===== config.mk =====
export PLATFORM = asap7
export DESIGN_NAME = tt_um_div_4
export DESIGN_NICKNAME = d
export VERILOG_FILES = /design/src/rtl/div_4_pkg.sv /design/src/rtl/div_4_dp.sv /design/src/rtl/tt_um_div_4.sv
export SDC_FILE = /design/constraint.sdc
export NUM_CORES = 1
export LEC_CHECK = 0
export ABC_CLOCK_PERIOD_IN_PS = 495
export BUFFER_PORTS_ARGS = -buffer_cell BUFx2_ASAP7_75t_R
export CAP_MARGIN = 0
export CELL_PAD_IN_SITES_DETAIL_PLACEMENT = 1
export CELL_PAD_IN_SITES_GLOBAL_PLACEMENT = 2
export CORE_ASPECT_RATIO = 1.1
export CORE_UTILIZATION = 29
export CORNER = WC
export CTS_CLUSTER_DIAMETER = 10
export DETAILED_ROUTE_END_ITERATION = 10
export PLACE_DENSITY_LB_ADDON = 0.1
export SLEW_MARGIN = 25
export SYNTH_ARGS = -nofsm -noshare
export SYNTH_HDL_FRONTEND = slang
export SYNTH_SLANG_ARGS = --single-unit

===== constraint.sdc =====
# times in ps, capacitances in fF
create_clock -name clk -period 495 [get_ports clk]
set_clock_uncertainty 15 [all_clocks]
set_input_delay 49.5 -clock clk [delete_from_list [all_inputs] [get_ports clk]]
set_output_delay 49.5 -clock clk [all_outputs]
set_load 1 [all_outputs]

===== src/rtl/div_4_pkg.sv =====
// Shared definitions for the 8-bit by 4-bit restoring divider tile.
package div_4_pkg;

    localparam int DVD_W = 8;  // dividend / quotient width
    localparam int DVS_W = 4;  // divisor / remainder width
    localparam int ITER  = 8;  // one iteration per quotient bit
    localparam int CNT_W = 4;  // iteration counter width, must hold ITER

    // Results reported when the divisor is zero.
    localparam logic [DVD_W-1:0] DZ_Q = 8'hFF;
    localparam logic [DVS_W-1:0] DZ_R = 4'hF;

    typedef enum logic [2:0] {
        IDLE,
        LOAD,
        SHIFT,
        SUB,
        DONE
    } state_e;

endpackage


===== src/rtl/div_4_dp.sv =====
// Restoring-division datapath: working register {rem, dvd}, held divisor and
// iteration counter. The dividend is shifted out of dvd while quotient bits
// are shifted in from the bottom, so dvd holds the quotient at the end.
module div_4_dp
    import div_4_pkg::*;
(
    input  logic             clk,
    input  logic             rst,
    input  logic             load,
    input  logic             shift,
    input  logic             sub,
    input  logic [DVD_W-1:0] dd,
    input  logic [DVS_W-1:0] dr,
    output logic             last,
    output logic [DVD_W-1:0] quo_nxt,
    output logic [DVS_W-1:0] rem_nxt
);

    // The partial remainder carries one extra bit: right after a shift it can
    // reach 2*DR-1, which needs DVS_W+1 bits before the subtract.
    logic [DVS_W:0]   rem_q;
    logic [DVD_W-1:0] dvd_q;
    logic [DVS_W-1:0] dr_q;
    logic [CNT_W-1:0] cnt_q;

    logic             ge;
    logic [DVS_W:0]   rem_sub;

    // Trial subtract of the shifted remainder; restore by keeping the old value.
    always_comb begin
        ge      = (rem_q >= {1'b0, dr_q});
        rem_sub = ge ? (rem_q - {1'b0, dr_q}) : rem_q;
    end

    // After a subtract the remainder is below DR, so it fits in DVS_W bits.
    assign rem_nxt = rem_sub[DVS_W-1:0];
    assign quo_nxt = {dvd_q[DVD_W-1:1], ge};
    assign last    = (cnt_q == CNT_W'(ITER - 1));

    // Working register and counter update, one operation per FSM step.
    always_ff @(posedge clk) begin
        // NOTE: state uses non-blocking assignments so every register samples
        // pre-edge values, independent of statement order.
        if (rst) begin
            rem_q <= '0;
            dvd_q <= '0;
            dr_q  <= '0;
            cnt_q <= '0;
        end else if (load) begin
            rem_q <= '0;
            dvd_q <= dd;
            dr_q  <= dr;
            cnt_q <= '0;
        end else if (shift) begin
            {rem_q, dvd_q} <= {rem_q[DVS_W-1:0], dvd_q, 1'b0};
        end else if (sub) begin
            rem_q    <= rem_sub;
            dvd_q[0] <= ge;
            cnt_q    <= cnt_q + CNT_W'(1);
        end
    end

endmodule


===== src/rtl/tt_um_div_4.sv =====
// Tiny Tapeout tile wrapper: start-edge detection, control FSM, result
// registers and pin mapping around the restoring-division datapath.
module tt_um_div_4
    import div_4_pkg::*;
(
    input  logic       clk,
    input  logic       rst,
    input  logic [7:0] ui_in,
    input  logic [7:0] uio_in,
    input  logic       ena,
    output logic [7:0] uo_out,
    output logic [7:0] uio_out,
    output logic [7:0] uio_oe
);

    state_e           state_q, state_d;
    logic             init_q;
    logic             start;
    logic [DVS_W-1:0] dr_in;

    logic             dp_load, dp_shift, dp_sub, dp_last;
    logic [DVD_W-1:0] quo_nxt;
    logic [DVS_W-1:0] rem_nxt;

    logic [DVD_W-1:0] quo_q;
    logic [DVS_W-1:0] rem_q;
    logic             done_q, err_q;

    // Tile enable and the spare uio_in bits have no function here.
    logic unused_ok;
    assign unused_ok = &{1'b0, ena, uio_in[3:1]};

    assign dr_in = uio_in[7:4];
    assign start = uio_in[0] & ~init_q;

    // Delayed copy of init for rising-edge start detection.
    always_ff @(posedge clk) begin
        if (rst) init_q <= 1'b0;
        else     init_q <= uio_in[0];
    end

    // State register.
    always_ff @(posedge clk) begin
        if (rst) state_q <= IDLE;
        else     state_q <= state_d;
    end

    // Next-state and datapath strobes.
    always_comb begin
        // NOTE: every output gets a default first so no path leaves it
        // unassigned and no latch is inferred.
        state_d  = state_q;
        dp_load  = 1'b0;
        dp_shift = 1'b0;
        dp_sub   = 1'b0;
        unique case (state_q)
            IDLE, DONE: if (start) state_d = LOAD;
            LOAD: begin
                dp_load = 1'b1;
                state_d = (dr_in == '0) ? DONE : SHIFT;
            end
            SHIFT: begin
                dp_shift = 1'b1;
                state_d  = SUB;
            end
            SUB: begin
                dp_sub  = 1'b1;
                state_d = dp_last ? DONE : SHIFT;
            end
            default: state_d = IDLE;
        endcase
    end

    // Result and status registers; Q/R only change on DONE entry.
    always_ff @(posedge clk) begin
        if (rst) begin
            quo_q  <= '0;
            rem_q  <= '0;
            done_q <= 1'b0;
            err_q  <= 1'b0;
        end else begin
            case (state_q)
                LOAD: begin
                    if (dr_in == '0) begin
                        quo_q  <= DZ_Q;
                        rem_q  <= DZ_R;
                        done_q <= 1'b1;
                        err_q  <= 1'b1;
                    end else begin
                        done_q <= 1'b0;
                        err_q  <= 1'b0;
                    end
                end
                SUB: begin
                    if (dp_last) begin
                        quo_q  <= quo_nxt;
                        rem_q  <= rem_nxt;
                        done_q <= 1'b1;
                    end
                end
                default: ;
            endcase
        end
    end

    div_4_dp u_dp (
        .clk    (clk),
        .rst    (rst),
        .load   (dp_load),
        .shift  (dp_shift),
        .sub    (dp_sub),
        .dd     (ui_in),
        .dr     (dr_in),
        .last   (dp_last),
        .quo_nxt(quo_nxt),
        .rem_nxt(rem_nxt)
    );

    assign uo_out  = quo_q;
    assign uio_out = {rem_q, 1'b0, err_q, done_q, 1'b0};
    assign uio_oe  = 8'b1111_0110;

endmodule


==> impl_metrics.toml, run 1 <==
[status]
outcome = "finished, final reports clean"

[logic_synthesis]
avgSynthCellArea_um2 = 0.1211
syn-cell-area_um2 = 31.96
netlist_instances = 264
ys_seq_elements = 39
yosysWarnings = 1
ys_types = 33
ys_seq_area_frac = 0.3558

[power]
totalPowerFinal_mw = 0.1740
sequentialPowerShare = 0.479
ir_drop_mv = 1.703
power.share.clock = 0.276
power_density_nw_per_um2 = 5032
netSwitchingPower_mw = 0.04851
p_int_mw = 0.1251
swShare = 0.2787
cellLeakagePower_nw = 425.2
combPwrFrac = 0.245

[grt]
grt_pass1_wl_mm = 1.038
grtUsageTotal = 0.05332
grt_pass1_vias = 2117
grt_util_m2 = 0.1109
grtUsagem4 = 0.01836
grt_use_m3 = 0.1099
grt_max_degree = 23
grt_busiest_layer = "M2"
grt.overflow.total = 0

[cells_and_area]
layout_common_cells = "BUFx2 (43), DFFHQNx1 (39), INVx1 (35)"
nets = 295
diodes = 0
mostFrequentLayoutCell = "BUFx2"
syn_to_final_growth_pct = 8.213
drive_gt1_frac = 0.4094
stdcell_count = 356

[clocking]
cts_tree = "done"
clockBufferDepth = 2
cts.reportedPaths.clkPinSlew_ps = 36
cts_sinks = 39
ctsHoldBuffers = 2
worstSkewPairLatency_ps = 81
post_cts_resized = 0
cts_post_setup_buffers_inserted = 0
root_buffer = "BUFx4"
htree_levels = 2
cts_buffers = 5

[drt]
wl_m3_um = 325
drt_iter0_drc = 45
drtAntennaViolNets = 0
drt-pass1-iter-count = 3
via_count = 2084
drc_errors = 0
vias_per_cell = 5.854
wl_m2_um = 272
drt-wirelength-per-cell_um = 1.843
dr_wl_m4_um = 32
drt-total-wl_um = 656

[die]
num_rows = 40
die_h_um = 13.01
pin_count = 43
fp.dieW_um = 12.01
coreArea_um2 = 107.3
dieArea_um2 = 156.2
start_util = 0.2978

[sta]
max_freq_mhz = 2153
setup_tns_ps = 0
setup_ws_ps = 30.59
slew_headroom = 0.6209
finalSetupViolations = 0
fin_crit_ps = 464.4
worstMarginPinSlew_ps = 121.3
final_hold_viol_count = 0
rsz0062_at_grt = "no"
final.period_utilization = 0.9382
drv_slew = 0
hold_ws_ps = 13.11

[setup_path]
start_kind = "flop"
required_ps = 562
cp-end-kind = "flop"
criticalPathCategory = "reg -> reg"
path_max_fanout = 3
cp.arrival_ps = 531

[placed_design]
gp_congestion = 0.5331
numPortBuffers = 28
post-place-ws_ps = 30.65
dp_cells = 346
dpl.hpwl_um = 504.5

[job]
max_cap_viol_count = 0

[worst_hold_path]
hold_path_class = "in -> reg"
[kinds of logic (layout without fill, tap and decap cells)]
| group | Yosys count | count (layout) | synth area share |
|---|---|---|---|
| flip-flops | 39 | 39 | 0.3558 |
| other | 2 | 10 | 0.002737 |
| adder cells (fa/ha/maj) | 3 | 3 | 0.01460 |
| buffers and inverters | 82 | 86 | 0.1738 |
| AO/OA/AOI/OAI | 68 | 68 | 0.2464 |
| XOR/XNOR | 5 | 5 | 0.02509 |
| AND/OR/NAND/NOR | 65 | 65 | 0.1816 |
[critical path, cell delays in order (launching register included)]
cell	delay (ps)
DFFHQNx1	85
INVx1	39
FAx1	46
MAJx2	59
AO21x1	44
BUFx2	41
AO21x1	37
OR3x1	44
OA211x2	53
[power groups by stage]
stage	registers [mW]	clock network, mW	logic [mW]
6_report	0.0834	0.0480	0.0426
5_1_grt	0.0836	0.0521	0.0455
4_1_cts	0.0834	0.0495	0.0432
3_5_place_dp	0.0864	0	0.0428
3_3_place_gp	0.0864	0	0.0428
2_1_floorplan	0.0861	0	0.0400
[state kept, by name, summed over array words and instances (netlist names), 3 cells and up]
register,count
u_dp.cnt_q,4
state_q,3
u_dp.rem_q,5
u_dp.dr_q,4
u_dp.dvd_q,8
rem_q,4
uo_out,8
[final cells by class]
type,count,area [µm²]
fillers,640,72.73
multi-input cells,141,14.94
flip-flops and latches,39,11.37
repair buffers,41,2.989
well taps,80,2.333
inverters,37,1.648
clock buffers,8,0.8602
tie cells,10,0.4374
[cell usage after synthesis]
| master | n | area share |
|---|---|---|
| DFFHQNx1 | 39 | 0.36 |
| INVx1 | 35 | 0.048 |
| BUFx2 | 34 | 0.078 |
| OA211x2 | 22 | 0.080 |
| AND2x2 | 16 | 0.044 |
| AO21x1 | 16 | 0.044 |
| NAND2x1 | 14 | 0.038 |
| OR3x1 | 14 | 0.038 |
| OA21x2 | 9 | 0.029 |
| BUFx6f | 8 | 0.036 |
| AND3x1 | 6 | 0.016 |
| OR2x2 | 6 | 0.016 |
| AOI21x1 | 5 | 0.018 |
| NOR2x1 | 5 | 0.014 |
| AO221x1 | 3 | 0.014 |
| AOI211x1 | 3 | 0.016 |
| BUFx3 | 3 | 0.0082 |
| OAI22x1 | 3 | 0.014 |
| XNOR2x2 | 3 | 0.015 |
| AOI221x1 | 2 | 0.013 |
| INVx2 | 2 | 0.0036 |
| MAJx2 | 2 | 0.0082 |
| OAI21x1 | 2 | 0.0073 |
| OR4x1 | 2 | 0.0064 |
| XOR2x2 | 2 | 0.010 |
| AND2x4 | 1 | 0.0046 |
| AND5x1 | 1 | 0.0036 |
| AO21x2 | 1 | 0.0032 |
| AO32x1 | 1 | 0.0036 |
| AOI22x1 | 1 | 0.0046 |
| FAx1 | 1 | 0.0064 |
| TIEHIx1 | 1 | 0.0014 |
| TIELOx1 | 1 | 0.0014 |
[routing by layer]
metal | part of all wire | vias up
M3 | 0.50 | 76
M6 | 0 | 0
M1 | - | 855
M7 | 0 | -
M2 | 0.41 | 1126
M5 | 0.038 | 0
M4 | 0.049 | 27
[worst paths after layout]
path	start	endpoint	slack, ps	depth (start not counted)
max	u_dp.dr_q[1]$_SDFFE_PP0P_	rem_q[1]$_SDFFE_PP0P_	31	8
min reg2reg	rem_q[3]$_SDFFE_PP0P_	rem_q[3]$_SDFFE_PP0P_	75	1
max reg2reg	u_dp.dr_q[1]$_SDFFE_PP0P_	rem_q[1]$_SDFFE_PP0P_	31	8
min	uio_in[0]	init_q$_SDFF_PP0_	13	3
[metrics by stage]
| step | util | instance area (µm²) |
|---|---|---|
| after detailed placement | 0.3129 | 33.58 |
| final | 0.3223 | 34.58 |
| after CTS | 0.3223 | 34.58 |
| after global routing | 0.3223 | 34.58 |
| after floorplan | - | 32.31 |
| after global placement | 0.3129 | 33.58 |
No activity file was read; power rests on OpenSTA's default activity.
==> run 2, diff against run 1 <==
Settings changed: CTS_BUF_LIST set to BUFx8_ASAP7_75t_R.
==> impl_metrics.toml, run 2 (synthesized netlist as in run 1, its figures left out) <==
[setup_path]
path_max_fanout = 3
required_ps = 545
cpPeakStageDelay_ps = 81
path_cells = "INVx1 > FAx1 > MAJx2 > AO21x1 > BUFx2 > AO21x1 > OR3x1 > OA211x2"
crit_buf_inv = 2
cp.arrival_ps = 513
criticalPathCategory = "reg -> reg"
slowest_stage = "DFFHQNx1"
cp-end-kind = "flop"
crit_top_cell = "AO21x1"
r2r_slack_ps = 32
start_kind = "flop"
cp_top_family = "compound AO/OA/AOI/OAI gates"

[die]
num_rows = 40
fp.dieW_um = 12.01
die_h_um = 13.01
coreArea_um2 = 107.3
dieArea_um2 = 156.2
pin_count = 43
start_util = 0.2978

[clocking]
root_buffer = "BUFx8"
cts_post_setup_buffers_inserted = 0
htree_levels = 2
cts.reportedPaths.clkPinSlew_ps = 24
worstSkewPairLatency_ps = 68
clockBufferDepth = 2
cts_sinks = 39
post_cts_resized = 0
cts_buffers = 5
ctsHoldBuffers = 0
cts_tree = "done"

[worst_hold_path]
hold_path_class = "in -> reg"

[placed_design]
dpl_cell_area_um2 = 33.58
dpl.hpwl_um = 504.5
numPortBuffers = 28
gp_congestion = 0.5331
post-place-ws_ps = 30.65

[drt]
vias_per_cell = 5.814
drtAntennaViolNets = 0
drc_errors = 0
drt-total-wl_um = 654
wl_m2_um = 270
drt_iter0_drc = 52
via_count = 2058
drt-wirelength-per-cell_um = 1.847
wl_m3_um = 325
drt-pass1-iter-count = 3
highest_layer = "M5"
dr_wl_m4_um = 33

[sta]
drv_slew = 0
slew_headroom = 0.6128
hold_ws_ps = 1.970
rsz0062_at_grt = "no"
setup_tns_ps = 0
finalSetupViolations = 0
max_freq_mhz = 2160
fin_crit_ps = 463.1
setup_ws_ps = 31.94
worstMarginPinSlew_ps = 123.9
final_hold_viol_count = 0
final.period_utilization = 0.9355

[grt]
grt.overflow.total = 0
grtUsageTotal = 0.05319
grt_pass1_wl_mm = 1.034
grt_pass1_vias = 2106
grt_max_degree = 23

[cells_and_area]
nets = 293
diodes = 0
syn_to_final_growth_pct = 8.258
final_area_um2 = 34.60
layout_common_cells = "DFFHQNx1 (39), BUFx2 (39), INVx1 (37)"
utilization = 0.3224
drive_gt1_frac = 0.3978

[job]
max_cap_viol_count = 0

[status]
outcome = "finished, final reports clean"

[power]
power_density_nw_per_um2 = 5181
cellLeakagePower_nw = 426.9
ir_drop_mv = 1.560
==> run 2: cell count changes in the layout (fill, tap and decap cells not counted), sizes merged <==
cell / delta
BUF: -5
INV: +3
==> run 2: worst paths after layout <==
kind         cells after the start                      start                    end
max reg2reg                      8  u_dp.dr_q[1]$_SDFFE_PP0P_  rem_q[1]$_SDFFE_PP0P_
min reg2reg                      1      rem_q[3]$_SDFFE_PP0P_  rem_q[3]$_SDFFE_PP0P_
max                              8  u_dp.dr_q[1]$_SDFFE_PP0P_  rem_q[1]$_SDFFE_PP0P_
min                              2                  uio_in[0]      init_q$_SDFF_PP0_
==> run 2: layer usage <==
metal	vias to the layer above	track usage
M7	-	0
M6	0	0
M5	0	0.02117
M4	28	0.01861
M3	67	0.1095
M2	1112	0.1104
M1	851	-
==> run 2: final cells by class <==
cell class / count / area, µm²
Multi-Input combinational cell: 141 / 14.94
Inverter: 37 / 1.648
Fill cell: 641 / 72.71
Timing Repair Buffer: 39 / 2.843
Sequential cell: 39 / 11.37
Clock inverter: 3 / 0.1458
Tie cell: 10 / 0.4374
Clock buffer: 5 / 0.8748
Tap cell: 80 / 2.333
==> run 2: per-stage QoR <==
| step | cells | total power [mW] |
|---|---|---|
| 4_1_cts | 354 | 0.1816 |
| 3_5_place_dp | 346 | 0.1293 |
| 6_report | 354 | 0.1792 |
| 5_1_grt | 354 | 0.1864 |
| 3_3_place_gp | 346 | 0.1292 |
| 2_1_floorplan | 272 | 0.1261 |
==> run 2: power by group <==
| group | internal (mW) | leakage (nW) | total [mW] | switching [mW] |
|---|---|---|---|---|
| clock network | 0.0279 | 17.9 | 0.0531 | 0.0252 |
| registers | 0.0806 | 102 | 0.0838 | 0.00312 |
| logic | 0.0209 | 307 | 0.0423 | 0.0212 |
| total | 0.129 | 427 | 0.179 | 0.0495 |
